$ cat src/rtl/if_id_hazard_ctrl.sv
// Front-end sequencer for the 5-stage pipeline: PC / IF/ID enables, IF/ID
// flush and ID/EX bubble from halt, taken branches, imem wait and load-use.
module if_id_hazard_ctrl #(
  parameter int unsigned FLUSH_CYCLES = 1,
  parameter int unsigned CNT_W        = 16
) (
  input  logic             clk,
  input  logic             rst_n,
  input  logic             idex_memread,
  input  logic [4:0]       idex_rt,
  input  logic [4:0]       ifid_rs,
  input  logic [4:0]       ifid_rt,
  input  logic             branch_taken,
  input  logic             imem_ready,
  input  logic             halt,
  output logic             pc_we,
  output logic             ifid_we,
  output logic             ifid_flush,
  output logic             idex_bubble,
  output logic [1:0]       state,
  output logic [CNT_W-1:0] stall_count
);

  typedef enum logic [1:0] {
    ST_RUN       = 2'd0,
    ST_FLUSH     = 2'd1,
    ST_IMEM_WAIT = 2'd2,
    ST_HALT      = 2'd3
  } state_t;

  localparam logic [2:0] FLUSH_RELOAD = 3'(FLUSH_CYCLES - 1);
  localparam bit         MULTI_FLUSH  = (FLUSH_CYCLES > 1);

  state_t     cur_state, nxt_state;
  logic [2:0] flush_cnt, nxt_flush_cnt;
  logic       load_use;

  assign load_use = idex_memread && (idex_rt != '0) &&
                    ((idex_rt == ifid_rs) || (idex_rt == ifid_rt));

  assign state = cur_state;

  // State, flush counter and stall counter registers
  always_ff @(posedge clk or negedge rst_n) begin
    if (!rst_n) begin
      cur_state   <= ST_RUN;
      flush_cnt   <= '0;
      stall_count <= '0;
    end else begin
      cur_state <= nxt_state;
      flush_cnt <= nxt_flush_cnt;
      if ((cur_state != ST_HALT) && !halt && !pc_we && (stall_count != '1))
        stall_count <= stall_count + 1'b1;
    end
  end

  // Next-state and flush counter selection, priority halt > branch > wait > hazard
  always_comb begin
    nxt_state     = cur_state;
    nxt_flush_cnt = flush_cnt;
    if ((cur_state == ST_HALT) || halt) begin
      nxt_state = ST_HALT;
    end else if (branch_taken) begin
      nxt_state     = MULTI_FLUSH ? ST_FLUSH : ST_RUN;
      nxt_flush_cnt = MULTI_FLUSH ? FLUSH_RELOAD : '0;
    end else if (cur_state == ST_FLUSH) begin
      // Counter only advances once a fetch actually completes
      if (imem_ready) begin
        nxt_flush_cnt = flush_cnt - 3'd1;
        if (flush_cnt == 3'd1)
          nxt_state = ST_RUN;
      end
    end else if (!imem_ready) begin
      nxt_state = ST_IMEM_WAIT;
    end else begin
      nxt_state = ST_RUN;
    end
  end

  // Pipeline control outputs from registered state and current inputs
  always_comb begin
    pc_we       = 1'b0;
    ifid_we     = 1'b0;
    ifid_flush  = 1'b0;
    idex_bubble = 1'b0;
    if (!rst_n || (cur_state == ST_HALT) || halt) begin
      pc_we = 1'b0;
    end else if (branch_taken) begin
      pc_we       = 1'b1;
      ifid_we     = 1'b1;
      ifid_flush  = 1'b1;
      idex_bubble = 1'b1;
    end else if (cur_state == ST_FLUSH) begin
      pc_we      = imem_ready;
      ifid_we    = 1'b1;
      ifid_flush = 1'b1;
    end else if (!imem_ready) begin
      ifid_we    = 1'b1;
      ifid_flush = 1'b1;
    end else if (load_use) begin
      idex_bubble = 1'b1;
    end else begin
      pc_we   = 1'b1;
      ifid_we = 1'b1;
    end
  end

endmodule

$ cat config.mk
export PLATFORM = asap7
export DESIGN_NAME = if_id_hazard_ctrl
export DESIGN_NICKNAME = d
export VERILOG_FILES = /design/src/rtl/if_id_hazard_ctrl.sv
export SDC_FILE = /design/constraint.sdc
export NUM_CORES = 1
export LEC_CHECK = 0
export ABC_AREA = 1
export BUFFER_PORTS_ARGS = -buffer_cell BUFx4_ASAP7_75t_R
export CAP_MARGIN = 20
export CELL_PAD_IN_SITES_DETAIL_PLACEMENT = 1
export CELL_PAD_IN_SITES_GLOBAL_PLACEMENT = 2
export CORE_ASPECT_RATIO = 0.75
export CORE_MARGIN = 2
export CORE_UTILIZATION = 39
export CORNER = TC
export DETAILED_ROUTE_END_ITERATION = 8
export HOLD_SLACK_MARGIN = 6.0
export PLACE_DENSITY_LB_ADDON = 0.1
export SYNTH_ARGS = -nofsm -noshare
export SYNTH_HDL_FRONTEND = slang
export SYNTH_SLANG_ARGS = --single-unit
$ cat constraint.sdc
# times in ps, capacitances in fF
create_clock -name clk -period 895 [get_ports clk]
set_input_delay 44.75 -clock clk [delete_from_list [all_inputs] [get_ports clk]]
set_output_delay 44.75 -clock clk [all_outputs]
set_load 1 [all_outputs]
$ cat asap7_excerpts/config.mk
# From asap7/config.mk (excerpt)
# The design's config.mk overrides what is set with ?=.
export DONT_USE_CELLS          = *x1p*_ASAP7* *xp*_ASAP7*
export DONT_USE_CELLS          += SDF* ICG*
export IO_PLACER_H             ?= M4
export IO_PLACER_V             ?= M5
export MIN_ROUTING_LAYER       ?= M2
export MIN_CLK_ROUTING_LAYER   ?= M4
export MAX_ROUTING_LAYER       ?= M7
$ cat asap7_excerpts/tech.lef
# From asap7/lef/asap7_tech_1x_201209.lef (excerpt)
LAYER M2
  TYPE ROUTING ;
  DIRECTION HORIZONTAL ;
  WIDTH 0.018 ;
  PITCH 0.045 0.036 ;
END M2
LAYER M3
  TYPE ROUTING ;
  DIRECTION VERTICAL ;
  PITCH 0.036 ;
  WIDTH 0.018 ;
END M3
LAYER M4
  TYPE ROUTING ;
  DIRECTION HORIZONTAL ;
  PITCH 0.048 ;
  WIDTH 0.024 ;
END M4
LAYER M5
  TYPE ROUTING ;
  DIRECTION VERTICAL ;
  PITCH 0.048 ;
  WIDTH 0.024 ;
END M5
LAYER M6
  TYPE ROUTING ;
  DIRECTION HORIZONTAL ;
  PITCH 0.064 ;
  WIDTH 0.032 ;
END M6
LAYER M7
  TYPE ROUTING ;
  DIRECTION VERTICAL ;
  PITCH 0.064 ;
  WIDTH 0.032 ;
  TYPE ROUTING ;
  DIRECTION VERTICAL ;
END M7
# From asap7/lef/asap7sc7p5t_28_R_1x_220121a.lef (excerpt)
SITE asap7sc7p5t
  CLASS CORE ;
  SIZE 0.054 BY 0.270 ;
END asap7sc7p5t
$ cat asap7_excerpts/setRC.tcl
# From asap7/setRC.tcl (excerpt)
# kohm/um and fF/um, for estimates until the routed wires are extracted.
set_layer_rc -layer M2 -resistance 4.62311E-02 -capacitance 1.84542E-01
set_layer_rc -layer M3 -resistance 3.63251E-02 -capacitance 1.53955E-01
set_layer_rc -layer M4 -resistance 2.03083E-02 -capacitance 1.89434E-01
set_layer_rc -layer M5 -resistance 1.93005E-02 -capacitance 1.71593E-01
set_layer_rc -layer M6 -resistance 1.18619E-02 -capacitance 1.76146E-01
set_layer_rc -layer M7 -resistance 1.25311E-02 -capacitance 1.47030E-01
set_wire_rc -signal -resistance 3.23151E-02 -capacitance 1.73323E-01
set_wire_rc -clock -resistance 5.13971E-02 -capacitance 1.44549E-01
$ cat asap7_excerpts/cells.lib
/* Excerpt of the cell library that the flow read, with its values unchanged. It holds, for a
   selection of cell families, the type with the most total area after synthesis of the first run.
   Some cells of the worst setup path after synthesis of the first run are included. Delay tables
   are given for some arcs of that path, cut to the rows and columns near its slews and loads. The
   other tables are samples, cut to their first index points. Units and nominal conditions, the same
   in each file, are given once. Everything else is left out. */
/* asap7/lib/NLDM/asap7sc7p5t_AO_RVT_TT_nldm_211120.lib.gz */
library (asap7sc7p5t_AO_RVT_TT_nldm_211120) {
  delay_model : table_lookup;
  capacitive_load_unit (1,ff);
  leakage_power_unit : "1pW";
  time_unit : "1ps";
  voltage_unit : "1V";
  input_threshold_pct_fall : 50;
  input_threshold_pct_rise : 50;
  nom_temperature : 25;
  nom_voltage : 0.7;
  output_threshold_pct_fall : 50;
  output_threshold_pct_rise : 50;
  slew_lower_threshold_pct_fall : 10;
  slew_lower_threshold_pct_rise : 10;
  slew_upper_threshold_pct_fall : 90;
  slew_upper_threshold_pct_rise : 90;
  operating_conditions (PVT_0P7V_25C) {
    process : 1;
    temperature : 25;
    voltage : 0.7;
  }
  lu_table_template (delay_template_7x7_x1) {
    variable_1 : input_net_transition;
    variable_2 : total_output_net_capacitance;
  }
  cell (AOI21x1_ASAP7_75t_R) {
    area : 0.11664;
    pin (Y) {
      direction : output;
      function : "(!A1 * !B) + (!A2 * !B)";
      timing () {
        related_pin : "A2";
        timing_sense : negative_unate;
        timing_type : combinational;
        cell_rise (delay_template_7x7_x1) {
          index_1 ("20, 40, 80");
          index_2 ("2.88, 5.76");
          values ( \
            "22.8172, 33.9947", \
            "27.8388, 39.3208", \
            "35.4464, 48.9634" \
          );
        }
      }
    }
    pin (A1) {
      direction : input;
      capacitance : 1.11252;
    }
    pin (A2) {
      direction : input;
      capacitance : 0.963289;
    }
    pin (B) {
      direction : input;
      capacitance : 1.13437;
    }
  }
}
/* asap7/lib/NLDM/asap7sc7p5t_INVBUF_RVT_TT_nldm_220122.lib.gz */
library (asap7sc7p5t_INVBUF_RVT_TT_nldm_211120) {
  lu_table_template (delay_template_7x7_x1) {
    variable_1 : input_net_transition;
    variable_2 : total_output_net_capacitance;
  }
  cell (BUFx6f_ASAP7_75t_R) {
    area : 0.1458;
    pin (Y) {
      direction : output;
      function : "A";
      timing () {
        related_pin : "A";
        timing_sense : positive_unate;
        timing_type : combinational;
        cell_fall (delay_template_7x7_x1) {
          index_1 ("10, 20, 40");
          index_2 ("2.88, 5.76, 11.52, 23.04");
          values ( \
            "17.6858, 19.9362, 23.7036, 30.4251", \
            "21.2604, 23.4789, 27.2467, 33.9522", \
            "27.2737, 29.6023, 33.501, 40.2615" \
          );
        }
      }
    }
    pin (A) {
      direction : input;
      capacitance : 1.20287;
    }
  }
  cell (INVx1_ASAP7_75t_R) {
    area : 0.04374;
    leakage_power () {
      value : 51.1588;
    }
    pin (Y) {
      direction : output;
      function : "!A";
    }
    pin (A) {
      direction : input;
      capacitance : 0.619928;
    }
  }
}
/* asap7/lib/NLDM/asap7sc7p5t_OA_RVT_TT_nldm_211120.lib.gz */
library (asap7sc7p5t_OA_RVT_TT_nldm_211120) {
  lu_table_template (delay_template_7x7_x1) {
    variable_1 : input_net_transition;
    variable_2 : total_output_net_capacitance;
  }
  cell (OAI21x1_ASAP7_75t_R) {
    area : 0.11664;
    leakage_power () {
      value : 140.085;
    }
    pin (Y) {
      direction : output;
      function : "(!A1 * !A2) + (!B)";
      timing () {
        related_pin : "A2";
        timing_sense : negative_unate;
        timing_type : combinational;
        cell_rise (delay_template_7x7_x1) {
          index_1 ("5, 10, 20");
          index_2 ("0.72, 1.44");
          values ( \
            "10.3322, 13.1683", \
            "11.6909, 14.5349", \
            "14.1583, 17.2087" \
          );
        }
      }
    }
    pin (A1) {
      direction : input;
      capacitance : 1.1124;
    }
    pin (A2) {
      direction : input;
      capacitance : 0.952497;
    }
    pin (B) {
      direction : input;
      capacitance : 1.25069;
    }
  }
}
/* asap7/lib/NLDM/asap7sc7p5t_SEQ_RVT_TT_nldm_220123.lib */
library (asap7sc7p5t_SEQ_RVT_TT_nldm_220123) {
  lu_table_template (delay_template_7x7) {
    variable_1 : input_net_transition;
    variable_2 : total_output_net_capacitance;
  }
  power_lut_template (passive_power_template_7x1) {
    variable_1 : input_transition_time;
  }
  cell (DFFASRHQNx1_ASAP7_75t_R) {
    area : 0.37908;
    leakage_power () {
      value : 288.555;
    }
    pin (QN) {
      direction : output;
      function : "IQN";
      timing () {
        related_pin : "CLK";
        timing_sense : non_unate;
        timing_type : rising_edge;
        cell_rise (delay_template_7x7) {
          index_1 ("5, 10");
          index_2 ("2.88, 5.76");
          values ( \
            "65.0016, 79.1087", \
            "66.7304, 80.8384" \
          );
        }
      }
    }
    pin (CLK) {
      direction : input;
      capacitance : 0.462899;
      internal_power () {
        when : "(!D * !RESETN * !SETN * !QN)";
        rise_power (passive_power_template_7x1) {
          index_1 ("5, 10, 20");
          values ( \
            "0.267014, 0.264108, 0.259228" \
          );
        }
      }
    }
    pin (D) {
      direction : input;
      capacitance : 0.561679;
    }
    pin (RESETN) {
      direction : input;
      capacitance : 0.73979;
    }
    pin (SETN) {
      direction : input;
      capacitance : 1.07945;
    }
    ff (IQN,IQNN) {
      clear : "!SETN";
      clocked_on : "CLK";
      next_state : "!D";
      preset : "!RESETN";
    }
  }
}
/* asap7/lib/NLDM/asap7sc7p5t_SIMPLE_RVT_TT_nldm_211120.lib.gz */
library (asap7sc7p5t_SIMPLE_RVT_TT_nldm_211120) {
  lu_table_template (delay_template_7x7_x1) {
    variable_1 : input_net_transition;
    variable_2 : total_output_net_capacitance;
  }
  cell (NAND3x2_ASAP7_75t_R) {
    area : 0.2916;
    pin (Y) {
      direction : output;
      function : "(!A) + (!B) + (!C)";
      timing () {
        related_pin : "A";
        timing_sense : negative_unate;
        timing_type : combinational;
        cell_rise (delay_template_7x7_x1) {
          index_1 ("20, 40");
          index_2 ("5.76, 11.52, 23.04");
          values ( \
            "24.4955, 36.3726, 59.4762", \
            "31.6093, 43.3951, 66.7025" \
          );
        }
      }
    }
    pin (A) {
      direction : input;
      capacitance : 2.64384;
    }
    pin (B) {
      direction : input;
      capacitance : 2.58437;
    }
    pin (C) {
      direction : input;
      capacitance : 2.38467;
    }
  }
  cell (NOR2x2_ASAP7_75t_R) {
    area : 0.1458;
    pin (Y) {
      direction : output;
      function : "(!A * !B)";
      timing () {
        related_pin : "B";
        timing_sense : negative_unate;
        timing_type : combinational;
        cell_fall (delay_template_7x7_x1) {
          index_1 ("20, 40");
          index_2 ("1.44, 2.88, 5.76");
          values ( \
            "11.8038, 14.945, 20.0166", \
            "15.4181, 19.7415, 26.3428" \
          );
        }
      }
    }
    pin (A) {
      direction : input;
      capacitance : 1.93079;
    }
    pin (B) {
      direction : input;
      capacitance : 2.05083;
    }
  }
  cell (XOR2x2_ASAP7_75t_R) {
    area : 0.16038;
    leakage_power () {
      value : 239.295;
    }
    pin (Y) {
      direction : output;
      function : "(A * !B) + (!A * B)";
    }
    pin (A) {
      direction : input;
      capacitance : 0.920837;
    }
    pin (B) {
      direction : input;
      capacitance : 0.972031;
    }
  }
}
# After elaboration in Yosys (flattened, before gate mapping)
# Index checks and enable logic that the tools add are counted.
# classes
add_sub_neg	2
n_bitwise	1
n_eq_ne	9
reduce_logical	17
mux	27
# op_table
op	n
$mux 1	18
$add 16x1->16 const B	1
$ne 16x16->1 const B	1
$mux 2	6
$eq 5x5->1	2
$mux 3	3
$logic_and 1x1->1	5
$reduce_bool 5->1	1
$logic_or 1x1->1	4
$ne 4x3->1 const B	1
$ne 4x4->1 const B	1
$reduce_bool 2->1	2
$eq 3x1->1 const B	1
$logic_not 1->1	3
$reduce_and 3->1	1
$sub 3x1->3 const B	1
$eq 2x1->1 const B	1
$eq 2x2->1 const B	1
$ne 2x2->1 const B	1
$reduce_and 2->1	1
$not 1->1	1
# word_totals
regBits	21
inputBits	21
wordCells	59

# Longest topological paths before layout
# Gate-level depths: netlist of the first run.
# depth
depth_word	11
ltp_mapped	10
depth_no_buf	9

# Worst setup path after synthesis of the first run
# Ideal clock, no wire load.
# synth_timing
kind	flip-flop to flip-flop
start	register stall_count[0]
end	register stall_count[15]
n_path_buf	1
t_arrival_ps	290.1
path_stages_with_launch	10
period_less_slack_ps	315.3
slack_ps	579.7
path_cell_list	DFFASRHQNx1 -> NOR2x2 -> NAND3x2 -> NOR2x2 -> NAND2x2 -> NOR2x2 -> AOI21x1 -> NAND2x2 -> BUFx6f -> OAI21x1
# synth_via
elab_chain_len	2
elab_cells_between_ends	3
# synth_rtl
item	line	text
start, declared	21	output logic [CNT_W-1:0] stall_count
start signal, assigned	53	stall_count <= stall_count + 1'b1;
branches (longest 2 deep; another with $add 16x1->16)	--	
# Several ways; the timed one is not identified.
# A chain may end at the register's enable or synchronous reset.

# Worst setup path after layout of the first run
# layout_timing
start	register cur_state[1] (netlist: state[1])
end	output port pc_we
# layout_via
elab_chain_len	4
elab_cells_between_ends	7
# layout_rtl
item	line	text
start, declared	34	state_t cur_state, nxt_state;
start signal, assigned	50	cur_state <= nxt_state;
$eq 2x1->1 / $eq 2x2->1 (equally long branches)	93, 86	
$mux 1 / $logic_or 1x1->1 (equally long branches)	93, 86	
$mux 1 / $logic_or 1x1->1 (equally long branches)	88, 86	
$mux 1 (*)	86	if (!rst_n || (cur_state == ST_HALT) || halt) begin
end, declared	16	output logic pc_we,
# Mark *: on every way between the ends. The rest lies on a longest branch, timed or not.

# The excerpt's cells in the synthesized netlist of the first run
# synth_cell_usage
cell_type	n	area_um2
DFFASRHQNx1	21	7.961
OAI21x1	35	4.082
XOR2x2	18	2.887
INVx1	25	1.094
AOI21x1	5	0.583
NOR2x2	3	0.437
NAND3x2	1	0.292
BUFx6f	1	0.146
other types (20)	73	7.684
total	182	25.165

# Slew, load and delay along the worst setup path after synthesis of the first run
# Ideal clock, no wire load.
# synth_path_start
kind	flip-flop to flip-flop
launch_clk_at_ps	0.0
# synth_arcs
cell_type	pins	edge_in_out	input_slew_ps	load_fF	arc_delay_ps
DFFASRHQNx1	CLK -> QN	rise -> rise	0.0	4.71	72.2
NOR2x2	A -> Y	rise -> fall	54.5	4.11	27.6
NAND3x2	A -> Y	fall -> rise	29.0	5.82	27.8
NOR2x2	A -> Y	rise -> fall	39.3	2.96	21.9
NAND2x2	B -> Y	fall -> rise	22.3	3.91	19.7
NOR2x2	B -> Y	rise -> fall	24.9	4.71	19.6
AOI21x1	A2 -> Y	fall -> rise	22.0	5.47	33.4
NAND2x2	A -> Y	rise -> fall	54.0	6.69	25.0
BUFx6f	A -> Y	fall -> fall	30.3	10.83	30.0
OAI21x1	A2 -> Y	fall -> rise	17.4	0.56	12.9
# synth_path_end
t_arrival_ps	290.1
required_time_ps	869.8
slack_ps	579.7

==> run metrics, run 1 <==
period utilisation layout=41.3%; Slew HR=68.3%; Post-Syn Area=25.2 sq um; Ant. Diodes=0; Critical Path Start Type=register; HP Class=in -> async; Std-Cell Rows=25; die width=13.3 microns; Detailed Routing Iterations Pass 1=3; largest net degree at the start of global routing=23; Tightest Pin Transition=101 ps; Leakage=0.0243 uW; via/cell ratio=5.72; later-pin clock latency in the skew report=49 ps; MaxCap Viol Count=0; CP max FO=9; DR iter-0 viols=24; H-tree depth=1; Req. time, crit path=850 ps; commonest non-fill, non-tap cell in the layout=BUFx4; Area growth, synth to finish=26.9%; final setup vio count=0; Clock Skew=5.42 ps; total CTS buffers=3; setup_tns=0 ps; clk sinks=21; Initial Utilization=40.6%; TritonCTS clock tree=built; clock root cell=BUFx2; post-layout util=51.5%; HPWL after detailed placement=410 microns; final WL=493 microns; syn_area_per_cell=0.138 sq um; PwrDens=4720 mW/mm^2; post-synth cell types=28; Slew Limit Fails=0; worst r2r path cells=8; number of port buffers=42; P_sw=59.7 uW; #FFs+latches synth=21; drt wl/cell=1.66 microns; internal power=90.9 uW; sequential area share after synthesis=31.6%; Arr. time, crit path=325 ps; CP max stage delay=69 ps; most frequent cells in the layout=42 x BUFx4, 35 x OAI21x1, 25 x INVx1; status=complete, no violations; # DRC=0; CP Capture Type=output pin; power share of the combinational group=54.0%; critical path, cell by cell=INVx1 > AOI21x1 > NAND2x1 > NOR2x1 > INVx1 > AOI21x1 > BUFx6f > BUFx4; Total Die Area=145 sq um; GRT Total Usage=4.21%; Clock power frac=11.4%; boundary pin count=43; RSZ-0062 raised after global routing=false; YS warnings=1; vias=1699; Mapped Cells=182; area of the core=62.0 sq um; CTS clk-pin slew, worst paths=40 ps; vias in the first global route=1660; critical path class=reg -> out; first-pass GRT wire length=811 microns; fin crit period=370 ps; Die Ht=11.0 microns; nets=269; Sw Ratio=39.6%; VDD IR-drop max=1.23 mV; GPL Wtd Cong=0.523; share of power burned in registers=34.6%; CP max stage cell=DFFASRHQNx1; total gr overflow=0; fmax=2700 MHz; total setup buffers inserted after CTS=0; CTS Buffer Depth=2; fraction of layout cells with a size suffix above 1=37.7%; remaining antenna violation count after routing=0; Final Hold Vio Count=0
-- critical path: cells and delay by family (launching register included) --
kind / cells / cell delay (ps)
AO/OA/AOI/OAI: 2 / 71
buffers and inverters: 4 / 95
AND/OR/NAND/NOR: 2 / 39
flip-flops: 1 / 69
-- Yosys cell counts (all sizes together) --
cell type | number | share of area, %
AOI21 | 5 | 2.3
OAI21 | 35 | 16
NAND2 | 14 | 5.3
NOR2 | 15 | 5.9
XOR2 | 18 | 11
OA21 | 3 | 1.2
NAND3 | 7 | 5.0
OR3 | 2 | 0.70
AO21 | 6 | 2.1
XNOR2 | 8 | 5.1
NOR3 | 1 | 0.64
OR2 | 1 | 0.35
TIEHI | 1 | 0.17
BUF | 3 | 2.0
AND2 | 1 | 0.35
AND4 | 1 | 0.41
AND3 | 7 | 2.4
INV | 33 | 6.7
DFFASRHQN | 21 | 32
-- routing by layer --
| metal | wire [microns] | vias to the layer above | track usage, % | share of wire, % |
|---|---|---|---|---|
| M1 | - | 684 | - | - |
| M2 | 219 | 930 | 9.81 | 44 |
| M3 | 210 | 63 | 7.27 | 43 |
| M4 | 46 | 22 | 2.61 | 9.3 |
| M5 | 17 | 0 | 0.913 | 3.4 |
| M6 | 0 | 0 | 0 | 0 |
| M7 | 0 | - | 0 | 0 |
-- sequential cells by signal (all words and copies together) (netlist names) --
| name | cells |
|---|---|
| state | 2 |
| stall_count | 16 |
| flush_cnt | 3 |
-- area by class of cell --
| cell class | instances | area, sq um |
|---|---|---|
| Multi-Input combinational cell | 124 | 15.0 |
| Timing Repair Buffer | 44 | 4.51 |
| Clock buffer | 4 | 0.423 |
| Sequential cell | 21 | 7.96 |
| Fill cell | 444 | 30.0 |
| Inverter | 33 | 1.69 |
| Tap cell | 50 | 1.46 |
| Tie cell | 21 | 0.919 |
-- path summary, 6_finish.rpt --
path,start,end,slack (ps)
hold / removal,rst_n,flush_cnt[2],10
hold reg to reg,stall_count[15],stall_count[15],54
min in group clk,halt,state[0],20
setup reg to reg,stall_count[0],stall_count[4],556
setup / recovery,state[1],pc_we,525
max in group asynchronous,rst_n,stall_count[1],858
-- repair_timing --
action                                 in CTS  in global routing
endpoints found under the hold margin      21                  0
hold buffers                                1                  0
resized for setup                           0                  0
-- power by group through the flow --
stage / combinational (uW) / sequential, uW / clock, uW
floorplan: 57.5 / 52.2 / 0
global placement: 82.1 / 53.1 / 0
detailed placement: 82.5 / 53.3 / 0
CTS: 82.8 / 52.3 / 17.5
global route: 86.3 / 53.1 / 18.3
finish: 81.3 / 52.2 / 17.2
-- metrics by stage --
stage / instances / instance area [sq um] / setup WS [ps] / hold slack [ps] / power (uW)
global route: 297 / 31.9 / 512 / 9.03 / 158
detailed placement: 291 / 31.3 / 553 / 56.3 / 136
global placement: 291 / 31.3 / 557 / 56.3 / 135
finish: 297 / 31.9 / 525 / 9.62 / 151
floorplan: 202 / 26.0 / 580 / 23.6 / 110
CTS: 296 / 31.8 / 495 / 9.98 / 153
-- kinds of logic (layout without fill, tap and decap cells) --
| group | after synthesis | after routing | synth area share (%) |
|---|---|---|---|
| other | 1 | 21 | 0.174 |
| buffers and inverters | 36 | 81 | 8.69 |
| DFF | 21 | 21 | 31.6 |
| AOI/OAI and AO/OA | 49 | 49 | 21.8 |
| xor gates and xnor gates | 26 | 26 | 16.6 |
| and+or+nand+nor | 49 | 49 | 21.1 |
Power figures use the tool's default switching activity.
==> run 2: changes to the inputs <==
ABC_AREA = 0   (was 1)
CORE_UTILIZATION = 30   (was 39)
clock period = 320 ps   (was 895 ps; I/O delays follow)
==> run metrics, run 2 <==
fillers=403 (was 444); area of the core=59.1 sq um (was 62.0 sq um); Req. time, crit path=352 ps (was 850 ps); top cells by area, synth=DFFASRHQNx1 42%, XOR2x2 8.4%, OR3x1 5.5% (was DFFASRHQNx1 32%, OAI21x1 16%, XOR2x2 11%); largest net degree at the start of global routing=25 (was 23); critical path class=reg -> reg (was reg -> out); period utilisation layout=96.6%; cell taking the most area after synthesis=DFFASRHQNx1 (unchanged); Register Area=7.96 sq um (unchanged); clock root cell=BUFx2 (unchanged); CP Capture Type=register (was output pin); compound-cell area share of the yosys netlist=16.0% (was 21.8%); Async SR Flop Fraction=100% (unchanged); syn_area_per_cell=0.144 sq um (was 0.138 sq um); # DRC=0 (unchanged); status=complete, no violations (unchanged); #FFs+latches synth=21 (unchanged); VDD IR-drop max=2.14 mV (was 1.23 mV); final WL=495 microns (was 493 microns); final setup vio count=0 (unchanged); fmax=3240 MHz; GPL Wtd Cong=0.566 (was 0.523); Leakage=0.0212 uW (was 0.0243 uW); Ant. Diodes=0 (unchanged); total CTS buffers=3 (unchanged); Tightest Pin Transition=73.5 ps (was 101 ps); Slew Limit Fails=0 (unchanged); largest family of logic cells by synthesized area=simple AND/OR/NAND/NOR gates (was compound AO/OA/AOI/OAI gates); nets=235 (was 269); vias=1519 (was 1699); CTS clk-pin slew, worst paths=40 ps (about the same); remaining antenna violation count after routing=0 (unchanged); via/cell ratio=5.82 (was 5.72); CTS Buffer Depth=2 (unchanged); Total Die Area=144 sq um (was 145 sq um); GRT Total Usage=4.27% (was 4.21%); Die Ht=10.9 microns (was 11.0 microns); commonest non-fill, non-tap cell in the layout=BUFx4 (unchanged); Area growth, synth to finish=43.3% (was 26.9%); Std-Cell Rows=24 (was 25); die width=13.2 microns (was 13.3 microns); Post-Syn Area=19.0 sq um (was 25.2 sq um); number of port buffers=42 (unchanged); Detailed Routing Iterations Pass 1=4 (was 3); Critical Path Start Type=register (unchanged); drt wl/cell=1.90 microns (was 1.66 microns); Detail Route M3 WL=240 microns (was 210 microns); vias in the first global route=1509 (was 1660); HPWL after detailed placement=412 microns (was 410 microns); post-synth cell types=25 (was 28); worst r2r path cells=7 (was 8); most frequent cells in the layout=42 x BUFx4, 21 x INVx1, 21 x DFFASRHQNx1, 21 x TIEHIx1 (was 42 x BUFx4, 35 x OAI21x1, 25 x INVx1); post-synthesis adder-cell area fraction=0% (unchanged); max FFs per register=16 (unchanged); fin crit period=309 ps; final worst slack=11.0 ps (was 525 ps); Mapped Cells=132 (was 182); Clock Skew=5.12 ps (was 5.42 ps); clk sinks=21 (unchanged); simple-gate share of the synthesized area=18.6% (was 21.1%); H-tree depth=1 (unchanged); xor/xnor cell area share of the yosys netlist=16.3% (was 16.6%); M4 Wirelength=32 microns (was 46 microns); first-pass GRT wire length=805 microns (was 811 microns); Final Hold Vio Count=0 (unchanged); Top FF cell, synth=DFFASRHQNx1 (unchanged); Arr. time, crit path=341 ps (was 325 ps); pre-CTS setup slack=2.88 ps (was 553 ps); Slew HR=77.0% (was 68.3%); PwrDens=9300 mW/mm^2 (was 4720 mW/mm^2); Routed M2 length=191 microns (was 219 microns); hold_ws=17.3 ps (was 9.62 ps); Pwr Total=253 uW (was 151 uW); TritonCTS clock tree=built (unchanged); Synth top area share=41.9% (was 31.6%); later-pin clock latency in the skew report=49 ps (about the same); MaxCap Viol Count=0 (unchanged); Hold Path Stages=4; YS warnings=1 (unchanged); boundary pin count=43 (unchanged); Biggest register=stall_count (unchanged); area occupied by multi-input gates=9.70 sq um (was 15.0 sq um); total gr overflow=0 (unchanged); leading cell types by count after synthesis=21 x DFFASRHQNx1, 21 x INVx1, 12 x OR3x1 (was 35 x OAI21x1, 25 x INVx1, 21 x DFFASRHQNx1); HP Class=in -> reg (was in -> async); CP max FO=14 (was 9); Initial Utilization=32.1% (was 40.6%); DR iter-0 viols=46 (was 24); fraction of layout cells with a size suffix above 1=46.0% (was 37.7%); sequential area share after synthesis=41.9% (was 31.6%)
## run 2: critical path, stage by stage, from the launching register on
cell	delay, ps
DFFASRHQNx1	73
OR5x1	55
OR3x2	44
NOR2x1	14
AO221x1	29
BUFx6f	25
OR3x1	26
XNOR2x1	23
## run 2: area by class of cell
| type | instances | area share (%) |
|---|---|---|
| multi-input combinational | 84 | 35.6 |
| sequential | 21 | 29.2 |
| timing repair buffer | 60 | 21.3 |
| tap | 48 | 5.14 |
| inverter | 23 | 3.80 |
| tie | 21 | 3.37 |
| clock buffer | 4 | 1.55 |
## run 2: repair_timing
| action | 4_1_cts | 5_1_grt |
|---|---|---|
| setup buffers | 1 | 1 |
| setup endpoints to repair | 1 | 11 |
| gates cloned | 0 | 0 |
| endpoints found under the hold margin | 25 | 0 |
| hold buffers | 8 | 0 |
| resized for setup | 0 | 1 |
| pin swaps | 0 | 1 |
## run 2: worst paths after layout
path                                  from  slack [ps]               to
max in group asynchronous            rst_n         275   stall_count[3]
min reg2reg                stall_count[15]          53  stall_count[15]
max                         stall_count[4]          11   stall_count[7]
min in group asynchronous            rst_n          19  stall_count[14]
min                           branch_taken          17     flush_cnt[1]
max reg2reg                 stall_count[4]          11   stall_count[7]
## run 2: through the flow
step | cell area [sq um] | setup TNS [ps] | instances | util, %
2_1_floorplan | 19.9 | -5.77 | 152 | -
3_3_place_gp | 26.0 | 0 | 247 | 44.0
3_5_place_dp | 26.0 | 0 | 247 | 44.0
4_1_cts | 27.1 | 0 | 260 | 45.9
5_1_grt | 27.2 | -0.185 | 261 | 46.1
6_report | 27.2 | 0 | 261 | 46.1
## run 2: power by group
group,leakage (uW),internal [uW],switching (uW)
clock network,0.000512,22.8,25.4
registers,0.00384,88.6,12.5
logic,0.0169,59.9,44.0
## run 2: logic make-up (layout without fill, tap and decap cells)
kind of cell    Yosys count  in the layout
compound gates           27             27
xor+xnor                 19             19
buf+inv                  26             87
flops                    21             21
other cells               1             21
simple gates             38             38
## run 2: metal layers
metal | track usage, % | part of all wire (%) | up-vias
M7 | 0 | 0 | -
M6 | 0 | 0 | 0
M5 | 1.76 | 6.3 | 0
M4 | 1.90 | 6.5 | 37
M3 | 8.14 | 48 | 73
M2 | 9.02 | 39 | 832
M1 | - | - | 577
